## src/rtl/fetch_unit.sv

```systemverilog
// ---------------------------------------------------------------------------
// fetch_unit
//   Instruction fetch stage of the RV32I core. Owns the program counter,
//   fetches one word at a time from instruction memory over a req/valid
//   handshake, holds the word in an instruction register and exposes the
//   decode fields the controller needs. The next PC is chosen at retire
//   time from PC+4 or a controller-supplied target.
//
// Parameters
//   RESET_PC       PC loaded on reset (word aligned)
//   NOP            instruction register value after reset (addi x0,x0,0)
//   RESET_INSTRET  retired-instruction counter value after reset
//
// Ports
//   clock        in   1   system clock, rising edge
//   reset        in   1   asynchronous active-high reset
//   stall        in   1   core not ready to retire the held instruction
//   PC_select    in   1   next PC is PC_target (1) or PC+4 (0), used at retire
//   PC_target    in  32   branch/jump target
//   imem_req     out  1   fetch request, held until imem_valid
//   imem_addr    out 32   fetch address (= PC)
//   imem_valid   in   1   imem_rdata valid this cycle
//   imem_rdata   in  32   fetched instruction word
//   instr        out 32   instruction register
//   instr_valid  out  1   instr holds a fetched, unretired instruction
//   opcode       out  7   instr[6:0]
//   funct3       out  3   instr[14:12]
//   funct7b5     out  1   instr[30]
//   PC           out 32   address of instr
//   PC_plus4     out 32   PC + 4, modulo 2^32
//   instret      out 32   retired-instruction counter
//   fault        out  1   sticky: misaligned target was taken
// ---------------------------------------------------------------------------
module fetch_unit #(
  parameter logic [31:0] RESET_PC      = 32'h0000_0000,
  parameter logic [31:0] NOP           = 32'h0000_0013,
  parameter logic [31:0] RESET_INSTRET = 32'h0000_0000
) (
  input  logic        clock,
  input  logic        reset,
  input  logic        stall,
  input  logic        PC_select,
  input  logic [31:0] PC_target,
  output logic        imem_req,
  output logic [31:0] imem_addr,
  input  logic        imem_valid,
  input  logic [31:0] imem_rdata,
  output logic [31:0] instr,
  output logic        instr_valid,
  output logic [6:0]  opcode,
  output logic [2:0]  funct3,
  output logic        funct7b5,
  output logic [31:0] PC,
  output logic [31:0] PC_plus4,
  output logic [31:0] instret,
  output logic        fault
);

  localparam logic [1:0] ST_IDLE  = 2'b00;
  localparam logic [1:0] ST_FETCH = 2'b01;
  localparam logic [1:0] ST_READY = 2'b10;
  localparam logic [1:0] ST_FAULT = 2'b11;

  // A jump target is only legal when it lands on a word boundary.
  function automatic logic is_misaligned(input logic [31:0] addr);
    return (addr[1:0] != 2'b00);
  endfunction

  logic [1:0]  state_q, state_d;
  logic [31:0] pc_q, pc_d;
  logic [31:0] instr_q, instr_d;
  logic [31:0] instret_q, instret_d;
  logic        fault_q, fault_d;
  logic        imem_req_q, imem_req_d;
  logic        instr_valid_q, instr_valid_d;
  logic [31:0] pc_plus4_s;

  assign pc_plus4_s = pc_q + 32'd4;

  // Next-state and datapath update for the fetch FSM.
  always_comb begin
    state_d   = state_q;
    pc_d      = pc_q;
    instr_d   = instr_q;
    instret_d = instret_q;
    fault_d   = fault_q;
    case (state_q)
      ST_IDLE: begin
        state_d = ST_FETCH;
      end
      ST_FETCH: begin
        if (imem_valid) begin
          instr_d = imem_rdata;
          state_d = ST_READY;
        end else begin
          state_d = ST_FETCH;
        end
      end
      ST_READY: begin
        if (stall) begin
          state_d = ST_READY;
        end else if (PC_select && is_misaligned(PC_target)) begin
          // Taking a misaligned target is fatal: PC and instret stay put.
          fault_d = 1'b1;
          state_d = ST_FAULT;
        end else begin
          pc_d      = PC_select ? PC_target : pc_plus4_s;
          instret_d = instret_q + 32'd1;
          state_d   = ST_FETCH;
        end
      end
      ST_FAULT: begin
        state_d = ST_FAULT;
      end
      default: begin
        state_d = ST_IDLE;
      end
    endcase
  end

  // Handshake outputs are registered, so derive them from the next state.
  always_comb begin
    imem_req_d    = (state_d == ST_FETCH);
    instr_valid_d = (state_d == ST_READY);
  end

  // State and output registers with asynchronous reset.
  always_ff @(posedge clock or posedge reset) begin
    if (reset) begin
      state_q       <= ST_IDLE;
      pc_q          <= RESET_PC;
      instr_q       <= NOP;
      instret_q     <= RESET_INSTRET;
      fault_q       <= 1'b0;
      imem_req_q    <= 1'b0;
      instr_valid_q <= 1'b0;
    end else begin
      state_q       <= state_d;
      pc_q          <= pc_d;
      instr_q       <= instr_d;
      instret_q     <= instret_d;
      fault_q       <= fault_d;
      imem_req_q    <= imem_req_d;
      instr_valid_q <= instr_valid_d;
    end
  end

  assign imem_req    = imem_req_q;
  assign imem_addr   = pc_q;
  assign instr       = instr_q;
  assign instr_valid = instr_valid_q;
  assign opcode      = instr_q[6:0];
  assign funct3      = instr_q[14:12];
  assign funct7b5    = instr_q[30];
  assign PC          = pc_q;
  assign PC_plus4    = pc_plus4_s;
  assign instret     = instret_q;
  assign fault       = fault_q;

endmodule

```

## config.mk

```make
export PLATFORM = ihp-sg13g2
export DESIGN_NAME = fetch_unit
export DESIGN_NICKNAME = d
export VERILOG_FILES = /design/src/rtl/fetch_unit.sv
export SDC_FILE = /design/constraint.sdc
export NUM_CORES = 1
export LEC_CHECK = 0
export BUFFER_PORTS_ARGS = -buffer_cell sg13g2_buf_4
export CAP_MARGIN = 20
export CORE_MARGIN = 18
export CORE_UTILIZATION = 50
export DETAILED_ROUTE_END_ITERATION = 8
export HOLD_SLACK_MARGIN = 0.02
export PLACE_DENSITY = 0.92
export SLEW_MARGIN = 20
export SYNTH_ARGS = -nofsm -noshare
export SYNTH_HDL_FRONTEND = slang
export SYNTH_SLANG_ARGS = --single-unit
```

## constraint.sdc

```tcl
create_clock -name clock -period 2.6 [get_ports clock]
set_input_delay 0.26 -clock clock [delete_from_list [all_inputs] [get_ports clock]]
set_output_delay 0.26 -clock clock [all_outputs]
set_load 0.005 [all_outputs]
```

==> Yosys cells after proc, flatten, opt, wreduce, memory -nomap -nowiden <==
Index checks and enable logic that the tools add are counted.
{ "op_classes": {"bitwise_logic": 2, "add_sub_neg": 2, "n_eq_ne": 5, "n_reduce_logical": 6, "n_mux": 5} }
{ "op_table": {"columns": ["op", "n"], "rows": [
  ["$add 32x1->32 const B", 1],
  ["$add 32x3->32 const B", 1],
  ["$mux 32", 1],
  ["$pmux 2 s4", 1],
  ["$eq 2x2->1 const B", 3],
  ["$mux 2", 3],
  ["$reduce_and 3->1", 2],
  ["$eq 2x1->1 const B", 2],
  ["$logic_not 2->1", 1],
  ["$not 1->1", 2],
  ["$reduce_and 2->1", 1],
  ["$reduce_bool 2->1", 1],
  ["$logic_and 1x1->1", 1]
]} }
{ "totals": {"out_inout_bits": 174, "input_bits": 69, "wordCells": 27, "ff_bits": 101} }

==> Logic depth before layout (Yosys ltp) <==
Gate-level depths: netlist (run 1).
{ "logic_depth": {"word_depth": 6, "ltp_mapped": 9, "mapped_depth_nobuf": 5} }

==> Worst setup path after synthesis (run 1) <==
No wires, ideal clock.
{ "synth_path": {"path_kind": "register to output", "startpoint": "reg pc_q[5] (netlist: PC[5])", "endpoint": "out PC_plus4[30]", "t_arrival_ns": 1.162, "path_stages_with_launch": 10, "t_required_ns": 2.340, "slack_ns": 1.178, "path_buffers": 4, "cell_sequence": "dfrbpq_1 -> buf_2 -> nand4_1 -> buf_4 -> nor4_1 -> buf_2 -> nand3_1 -> buf_2 -> nor2_1 -> xor2_1"} }
{ "synth_via": {"elab_chain_cells": 1} }
{ "synth_lines": {"columns": ["element", "line", "text"], "rows": [
  ["start, declared", "70", "logic [31:0] pc_q, pc_d;"],
  ["start signal, assigned", "139", "pc_q <= pc_d;"],
  ["$add 32x3->32", "78", "assign pc_plus4_s = pc_q + 32'd4;"],
  ["end, declared", "54", "output logic [31:0] PC_plus4,"]
]} }
No other way between the ends.

==> Worst setup path in the final report (run 1) <==
{ "layout_path": {"startpoint": "reg pc_q[3] (netlist: PC[3])", "endpoint": "out PC_plus4[30]"} }
The elaborated chain is that of the path after synthesis.

==> results of run 1 <==
[sequential cells by signal, summed over array words and instances, names as in the netlist]
register	flops
instr	32
instret	32
state_q	2
fault	1
PC	32
imem_req	1
instr_valid	1
[cell usage after synthesis]
library cell and instances:
nor3_2 7, buf_16 1, buf_2 13, buf_1 70, buf_8 2, nor4_1 3
and2_1 6, or3_1 9, nor4_2 7, and3_1 6, a21o_1 2, buf_4 1
nor2_2 1, o21ai_1 28, or2_1 1, a22oi_1 14, nand3_1 29, a21oi_1 25
nand2_1 39, xor2_1 26, dfrbpq_1 101, nor2b_1 3, nor2_1 22, inv_1 34
nor2b_2 1, nor3_1 10, a221oi_1 3, or4_1 1, and4_1 4, xnor2_1 35
nand4_1 19, mux2_1 29, nand2b_1 2
[metrics by stage]
step | util | cell area [sq um]
5_1_grt | 0.721 | 13600
6_report | 0.721 | 13600
3_3_place_gp | 0.678 | 12800
2_1_floorplan | - | 9680
4_1_cts | 0.721 | 13600
3_5_place_dp | 0.678 | 12800
[power by group through the flow]
stage	logic [W]	registers (W)	clock network, W
2_1_floorplan	0.0000183	0.00210	0
3_3_place_gp	0.0000844	0.00209	0
3_5_place_dp	0.0000864	0.00209	0
4_1_cts	0.0000872	0.00207	0.00142
5_1_grt	0.0000924	0.00207	0.00148
6_report	0.0000868	0.00207	0.00140
[area by class of cell]
| class | count | area, sq um |
|---|---|---|
| Clock buffer | 17 | 749 |
| Multi-Input combinational cell | 332 | 3810 |
| Timing Repair Buffer | 288 | 3850 |
| Inverter | 34 | 185 |
| Sequential cell | 101 | 4950 |
| Clock inverter | 11 | 59.9 |
| Fill cell | 766 | 5270 |
[logic make-up (layout without fill, tap and decap cells)]
logic type | Yosys count | after routing | share of synthesized area
flops | 101 | 101 | 0.511
mux | 29 | 29 | 0.0544
compound gates | 72 | 72 | 0.0725
buf+inv | 121 | 350 | 0.0949
simple gates | 170 | 170 | 0.175
xor+xnor | 61 | 61 | 0.0915
[worst paths after layout]
check	cells after the start	startpoint	slack, ns	endpoint
max in group asynchronous	5	reset	1.54	instret[7]
hold reg to reg	1	instret[31]	0.28	instret[31]
setup / recovery	8	PC[3]	0.44	PC_plus4[30]
setup reg to reg	6	state_q[1]	0.91	PC[5]
hold / removal	2	imem_rdata[0]	0.12	instr[0]
min in group asynchronous	2	reset	0.31	instr[22]
[worst max-delay path: cells and delay by family, from the launching register on]
family                 cells  cell delay, ns
XOR/XNOR                   1            0.13
buffers and inverters      3            0.48
AND/OR/NAND/NOR            4            0.72
flip-flops                 1            0.28
[per-layer routing]
metal,vias up,wire length [um],global-route usage
Metal5,-,29,0
Metal4,2,531,0.000591
Metal3,99,10800,0.163
Metal2,2223,12600,0.266
Metal1,2358,-,-
==> impl_metrics.py, run 1 <==
metrics = {
    "grt": {
        "grt_first_pass_wirelength_um": 36000,
        "grt_util_all_layers": 0.104,
        "grt_antenna_before_repair": 0,
        "grt_max_degree": 17,
        "overflow": 0,
        "grt_pass1_vias": 4855,
    },
    "hold_path": {
        "hp-class": "in2reg",
    },
    "floorplan": {
        "chipHeight_um": 175,
        "die_area_sq_um": 30700,
        "row_count": 36,
        "die_x_um": 175,
        "start_util": 0.513,
        "io_pins": 243,
        "coreArea_sq_um": 18900,
        "nWellTaps": 0,
    },
    "sta": {
        "slew_violations": 0,
        "clock.fmax_ghz": 0.463,
        "drv_fanout": 1,
        "fin_tns_setup_ns": 0,
        "rsz0062_at_grt": "no",
        "hold_ws_ns": 0.115,
        "setup_slack_ns": 0.442,
        "finalSetupViolations": 0,
        "finalCriticalPeriod_ns": 2.16,
        "finalHoldViolCount": 0,
        "fin_worst_skew_ns": 0.0134,
        "fin_crit_sh": 0.830,
        "worstMarginPinSlew_ns": 0.531,
        "max_slew_margin": 0.788,
    },
    "power": {
        "p_switching_w": 0.000501,
        "p_seq_frac": 0.582,
        "clockPowerShare": 0.393,
        "comb_power_share": 0.024,
        "power.leakage_nw": 471,
        "p_int_w": 0.00306,
        "power_w": 0.00356,
        "irDropWorstVdd_mv": 4.36,
        "p_per_area_nw_per_um2": 262,
        "swShare": 0.141,
    },
    "flow_run": {
        "cap_violations": 0,
    },
    "critical_path": {
        "endpoint_kind": "primary output",
        "crit_arrival_ns": 1.90,
        "path_class": "reg2out",
        "slowest_delay_ns": 0.28,
        "cp_max_fo": 8,
        "path_common_cell": "buf_1",
        "crit_slowest_cell": "dfrbpq_1",
        "required_ns": 2.34,
        "cp-start-kind": "flip-flop",
        "path_cells": "nand4_1, buf_1, nor4_1, buf_1, nand3_1, nor2_1, xor2_1, buf_4",
    },
    "clock_tree": {
        "cts_tree": "done",
        "post_cts_resized": 0,
        "clockBufferDepth": 2,
        "htree_num_levels": 4,
        "hold_buffers": 0,
        "cts.sinks": 101,
        "postCtsSetupBuffers": 0,
        "ctsRootBufferMaster": "buf_8",
        "worstSkewPairLatency_ns": 0.30,
        "clkTransAtPathRegs_ns": 0.03,
        "numCtsBuffers": 17,
    },
    "yosys": {
        "synthDominantCellAreaShare": 0.511,
        "synth.ff_latch_count": 101,
        "ys_warn_count": 1,
        "syn_area_per_cell_sq_um": 17.5,
        "synth.top_cells.by_area": "dfrbpq_1, mux2_1, buf_1",
        "yosysUniqueCellTypes": 33,
        "yosys.area.top_type": "dfrbpq_1",
        "syn_nets": 623,
        "syn-cell-area_sq_um": 9680,
        "synth_seq_area_share": 0.511,
        "syn_inst": 554,
    },
    "finish": {
        "final_cell_mix": "buf_4, dfrbpq_1, inv_1, buf_1, nand2_1",
        "drive_above_1_share": 0.352,
        "layout_commonest_cell": "buf_4",
        "n_antenna_cell": 0,
        "area_delta_synth_final_pct": 40.6,
        "stdcell_count": 783,
        "layout.nets": 843,
    },
    "routing": {
        "wirelength_um": 24000,
        "drc": 0,
        "drt_iter0_drc": 208,
        "ant_nets": 0,
        "vias": 4682,
        "post_drt_via_cell_ratio": 5.98,
        "routedWlPerCell_um": 30.6,
        "drt_pass1_iterations": 4,
    },
    "outcome": {
        "violations": "fanout limit",
        "status": "complete, but fails checks",
    },
    "placement": {
        "gp_congestion": 0.619,
        "dp_hpwl_um": 19300,
        "place_ws_ns": 0.753,
        "dp.cells": 755,
        "portBuffers": 242,
    },
}
No activity file was read; power rests on OpenSTA's default activity.
==> run 2: changes to the inputs <==
--- a/config.mk
+++ b/config.mk
@@ -8,10 +8,10 @@
 export BUFFER_PORTS_ARGS = -buffer_cell sg13g2_buf_4
 export CAP_MARGIN = 20
 export CORE_MARGIN = 18
-export CORE_UTILIZATION = 50
+export CORE_UTILIZATION = 45
 export DETAILED_ROUTE_END_ITERATION = 8
 export HOLD_SLACK_MARGIN = 0.02
-export PLACE_DENSITY = 0.92
+export PLACE_DENSITY = 0.88
 export SLEW_MARGIN = 20
 export SYNTH_ARGS = -nofsm -noshare
 export SYNTH_HDL_FRONTEND = slang
==> constraint.sdc (replaced) <==
create_clock -name clock -period 1.9 [get_ports clock]
set_input_delay 0.19 -clock clock [delete_from_list [all_inputs] [get_ports clock]]
set_output_delay 0.19 -clock clock [all_outputs]
set_load 0.005 [all_outputs]
==> run 2 against run 1 <==
The run still ends with fanout limit unresolved. Flip-flop and latch count unchanged. Power is 37% higher. Clock skew down 0.0062 ns. Worst setup slack got worse by 0.34 ns. Hold slack got worse by 0.078 ns. Core utilization shrank 6.3 points. Sequential share of layout area fell by 0.54 points. Clock-buffer cell count unchanged. Via count increased by 0.34%. Sequential power up 37%. Die area grew 8.8%. Critical endpoint is now PC_plus4[24]. Highest routed layer unchanged.
==> impl_metrics.py, run 2 (synthesis results as in run 1) <==
metrics = {
    "critical_path": {
        "crit_slowest_cell": "dfrbpq_1",
        "rr_worst_depth": 7,
        "path_common_cell": "buf_2",
        "crit_arrival_ns": 1.61,
        "timing.critical_path.buf_inv": 4,
        "cp-start-kind": "flip-flop",
        "r2r-end": "PC[12]",
        "crit-reg2reg-launch": "state_q[1]",
        "cp_max_fo": 8,
        "critPathTopFamily": "buffers and inverters",
        "path_cells": "nand4_1, buf_2, nor4_1, buf_2, buf_1, nand2_1, xnor2_1, buf_4",
        "required_ns": 1.71,
        "endpoint_kind": "primary output",
        "r2r_slack_ns": 0.41,
        "slowest_delay_ns": 0.29,
        "path_class": "reg2out",
    },
    "clock_tree": {
        "clkTransAtPathRegs_ns": 0.03,
        "clockBufferDepth": 2,
        "cts_tree": "done",
        "hold_buffers": 0,
        "worstSkewPairLatency_ns": 0.30,
        "ctsRootBufferMaster": "buf_8",
        "cts.sinks": 101,
        "htree_num_levels": 4,
        "numCtsBuffers": 17,
    },
    "hold_path": {
        "hold_end": "instr[4]",
        "hp-class": "in2reg",
        "min_path_cells": 2,
        "hold_start": "imem_rdata[4]",
    },
    "power": {
        "power.leakage_nw": 580,
        "irDropWorstVdd_mv": 6.20,
        "p_per_area_nw_per_um2": 354,
    },
    "sta": {
        "fin_tns_setup_ns": 0,
        "finalHoldViolCount": 0,
        "setup_slack_ns": 0.101,
        "worstMarginPinSlew_ns": 0.424,
        "fin_worst_skew_ns": 0.00722,
        "finalSetupViolations": 0,
        "finalCriticalPeriod_ns": 1.80,
        "drv_fanout": 1,
        "max_slew_margin": 0.831,
        "fin_crit_sh": 0.947,
        "slew_violations": 0,
        "clock.fmax_ghz": 0.556,
    },
    "floorplan": {
        "io_pins": 243,
        "chipHeight_um": 183,
        "row_count": 38,
        "nWellTaps": 0,
        "die_area_sq_um": 33400,
        "die_x_um": 183,
        "start_util": 0.460,
        "coreArea_sq_um": 21000,
    },
    "placement": {
        "gp_congestion": 0.604,
        "dp.cells": 771,
        "portBuffers": 242,
        "place_ws_ns": 0.311,
        "dp_hpwl_um": 20100,
    },
    "finish": {
        "layout.nets": 866,
        "drive_above_1_share": 0.362,
        "stdcell_count": 806,
        "final_cell_mix": "buf_4, dfrbpq_1, buf_1",
        "n_antenna_cell": 0,
        "area_delta_synth_final_pct": 42.8,
        "n_fill_cell": 983,
        "layout_commonest_cell": "buf_4",
    },
    "routing": {
        "drt_pass1_iterations": 4,
        "post_drt_via_cell_ratio": 5.83,
        "wirelength_um": 24900,
        "routedWlPerCell_um": 30.9,
        "drt_iter0_drc": 335,
        "vias": 4698,
        "drc": 0,
        "ant_nets": 0,
    },
    "grt": {
        "grt_pass1_vias": 4853,
        "grt_antenna_before_repair": 0,
        "grt_max_degree": 17,
        "grt_first_pass_wirelength_um": 37400,
        "grt_util_all_layers": 0.0995,
        "overflow": 0,
    },
    "outcome": {
        "violations": "fanout limit",
        "status": "complete, but fails checks",
    },
    "flow_run": {
        "cap_violations": 0,
    },
}
-- run 2: cell types whose count changed in the layout (fill, tap and decap cells not counted), sizes merged --
cell	before	now
buf	305	328
-- run 2: routing by layer --
layer	global-route usage	wire length, um
Metal3	0.159	11400
Metal4	0.00256	561
Metal5	0	11
Metal2	0.247	12900
-- run 2: worst max-delay path by stage --
stage / start / end / slack [ns] / depth (start not counted)
CTS: PC[8] / PC_plus4[24] / 0.04 / 7
detailed placement: PC[4] / PC_plus4[24] / 0.31 / 7
global placement: PC[4] / PC_plus4[30] / 0.37 / 7
floorplan: PC[5] / PC_plus4[30] / 0.55 / 9
global route: PC[7] / PC_plus4[24] / -0.002 / 8
finish: PC[7] / PC_plus4[24] / 0.10 / 8
-- run 2: final cells by class --
type | instances | area, sq um | area share
Clock buffer | 17 | 749 | 0.0542
Clock inverter | 11 | 59.9 | 0.00433
Inverter | 34 | 187 | 0.0135
Multi-Input combinational cell | 332 | 3810 | 0.276
Sequential cell | 101 | 4950 | 0.358
Timing Repair Buffer | 311 | 4060 | 0.294
-- run 2: where the power goes --
part           total [W]  internal (W)  switching, W
clock            0.00194       0.00128      0.000657
combinational   0.000120     0.0000720     0.0000478
sequential       0.00283       0.00283   0.000000367
-- run 2: repair_timing --
item / CTS / global route
setup endpoints to repair: 2 / 10
gates cloned: 0 / 0
gates resized for setup: 0 / 5
setup buffers: 1 / 6
pin swaps: 1 / 5
-- run 2: through the flow --
step	power [W]	area [sq um]	hold slack, ns	util
after floorplan	0.00289	9680	0.262	-
after global placement	0.00298	12900	0.273	0.614
after detailed placement	0.00298	12900	0.271	0.615
after CTS	0.00491	13800	0.0273	0.654
after global routing	0.00501	13800	0.0269	0.657
final	0.00489	13800	0.0377	0.657
-- run 2: worst register-to-register path: cells and delay by family (launching register included) --
family / cells / stage delay (ns)
compound gates: 1 / 0.14
flops: 1 / 0.22
simple gates: 4 / 0.70
buf+inv: 2 / 0.32
==> run 3: changes to the inputs <==
--- a/config.mk
+++ b/config.mk
@@ -7,8 +7,10 @@
 export LEC_CHECK = 0
 export BUFFER_PORTS_ARGS = -buffer_cell sg13g2_buf_4
 export CAP_MARGIN = 20
+export CELL_PAD_IN_SITES_DETAIL_PLACEMENT = 1
+export CELL_PAD_IN_SITES_GLOBAL_PLACEMENT = 2
 export CORE_MARGIN = 18
-export CORE_UTILIZATION = 45
+export CORE_UTILIZATION = 28
 export DETAILED_ROUTE_END_ITERATION = 8
 export HOLD_SLACK_MARGIN = 0.02
 export PLACE_DENSITY = 0.88
==> run 3 against run 2 <==
The run still ends with fanout limit unresolved. Register-to-register slack about the same. Sequential share of layout area decreased by 0.38 points. Critical path depth decreased by 1. Clock-buffer cell count unchanged. Design area grew 1.1%. First-iteration DRC count decreased by 45%. Fmax grew 1.8%. Global-route usage decreased by 2.7 points. Worst setup slack improved by 0.032 ns. Combinational power is 4% higher. Critical endpoint is now PC_plus4[16]. Largest cell class unchanged.
==> impl_metrics.py, run 3 (synthesis results as in run 1) <==
metrics = {
    "sta": {
        "fin_tns_setup_ns": 0,
        "clock.fmax_ghz": 0.566,
        "finalCriticalPeriod_ns": 1.77,
        "fin_crit_sh": 0.930,
        "worstMarginPinSlew_ns": 0.470,
        "setup_slack_ns": 0.134,
        "drv_fanout": 1,
        "max_slew_margin": 0.813,
        "finalSetupViolations": 0,
        "rsz0062_at_grt": "no",
        "finalHoldViolCount": 0,
        "fin_worst_skew_ns": 0.00924,
        "slew_violations": 0,
    },
    "clock_tree": {
        "cts_tree": "done",
        "cts.sinks": 101,
        "worstSkewPairLatency_ns": 0.30,
        "clkTransAtPathRegs_ns": 0.03,
        "ctsRootBufferMaster": "buf_8",
        "numCtsBuffers": 17,
        "clockBufferDepth": 2,
        "htree_num_levels": 4,
    },
    "critical_path": {
        "required_ns": 1.71,
        "r2r_slack_ns": 0.40,
        "cp-start-kind": "flip-flop",
        "worstSetupEndpoint": "PC_plus4[16]",
        "crit_arrival_ns": 1.58,
        "cp_max_fo": 7,
        "r2r-end": "instret[16]",
        "crit-reg2reg-launch": "instret[7]",
        "path_class": "reg2out",
        "rr_worst_depth": 7,
        "endpoint_kind": "primary output",
        "cp-startpoint": "PC[5]",
    },
    "floorplan": {
        "nWellTaps": 0,
        "coreArea_sq_um": 33600,
        "io_pins": 243,
        "chipHeight_um": 222,
        "row_count": 48,
        "die_area_sq_um": 49200,
        "die_x_um": 222,
        "start_util": 0.288,
    },
    "hold_path": {
        "hold_start": "PC_target[18]",
        "hp-class": "in2reg",
    },
    "power": {
        "p_per_area_nw_per_um2": 351,
        "comb_power_share": 0.026,
        "power.leakage_nw": 1280,
        "irDropWorstVdd_mv": 5.48,
        "power_w": 0.00491,
        "clockPowerShare": 0.397,
        "p_int_w": 0.00419,
        "p_seq_frac": 0.577,
        "p_switching_w": 0.000722,
        "swShare": 0.147,
    },
    "routing": {
        "drc": 0,
        "ant_nets": 0,
        "post_drt_via_cell_ratio": 5.63,
        "vias": 4588,
        "drt_pass1_iterations": 4,
        "wirelength_um": 27200,
        "routedWlPerCell_um": 33.4,
        "drt_iter0_drc": 183,
    },
    "finish": {
        "n_antenna_cell": 0,
        "layout.nets": 875,
        "drive_above_1_share": 0.366,
        "area_delta_synth_final_pct": 44.4,
        "final_cell_mix": "buf_4, dfrbpq_1, buf_1",
        "layout_commonest_cell": "buf_4",
    },
    "outcome": {
        "violations": "fanout limit",
        "status": "complete, but fails checks",
    },
    "placement": {
        "portBuffers": 242,
        "dp_hpwl_um": 22100,
        "place_ws_ns": 0.262,
        "gp_congestion": 0.577,
    },
    "grt": {
        "grt_max_degree": 17,
        "grt_first_pass_wirelength_um": 40400,
        "overflow": 0,
        "grt_util_all_layers": 0.0728,
        "grt_antenna_before_repair": 0,
        "grt_pass1_vias": 5167,
    },
    "flow_run": {
        "cap_violations": 0,
    },
}
[run 3: cell count changes in the layout (fill, tap and decap cells not counted), sizes merged]
cell	previous run	this run
buf	328	334
dlygate4sd3	0	3
[run 3: repair_timing]
action	CTS	global route
resized for setup	0	9
endpoints found under the hold margin	3	0
hold buffers	3	0
pin swaps	3	6
gates cloned	0	0
setup endpoints to repair	11	16
setup buffers	4	5
[run 3: worst min path at each step]
stage | endpoint | cells after the start
floorplan | instr[0] | 1
global placement | instret[31] | 1
detailed placement | instret[30] | 1
CTS | PC[18] | 3
global route | instr[14] | 2
finish | PC[18] | 3
[run 3: critical path: stages, from the launching register on]
cell      delay [ns]
dfrbpq_1        0.19
buf_2           0.14
nand4_1         0.20
nor4_2          0.25
buf_1           0.19
nand2_1         0.11
xnor2_1         0.10
buf_4           0.11
[run 3: per-layer routing]
| metal | routed length, um | track usage | vias up |
|---|---|---|---|
| Metal5 | 0 | 0 | - |
| Metal4 | 167 | 0 | 0 |
| Metal3 | 13300 | 0.125 | 30 |
| Metal1 | - | - | 2424 |
| Metal2 | 13700 | 0.171 | 2134 |
[run 3: power groups by stage]
stage | logic, W | clock network (W) | registers (W)
2_1_floorplan | 0.0000252 | 0 | 0.00286
3_3_place_gp | 0.000121 | 0 | 0.00286
3_5_place_dp | 0.000123 | 0 | 0.00286
4_1_cts | 0.000128 | 0.00200 | 0.00283
5_1_grt | 0.000136 | 0.00208 | 0.00283
6_report | 0.000125 | 0.00195 | 0.00283
[run 3: cell type report]
class	instances	area, sq um
multi-input cells	332	3830
repair buffers	320	4200
clock buffers	17	749
flip-flops and latches	101	4960
clock inverters	11	59.9
inverters	34	187
fillers	2272	19600
[run 3: metrics by stage]
| stage | hold WS (ns) | cells | utilization | area, sq um |
|---|---|---|---|---|
| 5_1_grt | 0.0492 | 815 | 0.416 | 14000 |
| 3_5_place_dp | 0.284 | 775 | 0.386 | 13000 |
| 4_1_cts | 0.0484 | 810 | 0.413 | 13900 |
| 3_3_place_gp | 0.272 | 775 | 0.386 | 13000 |
| 6_report | 0.0556 | 815 | 0.416 | 14000 |
| 2_1_floorplan | 0.262 | 554 | - | 9680 |
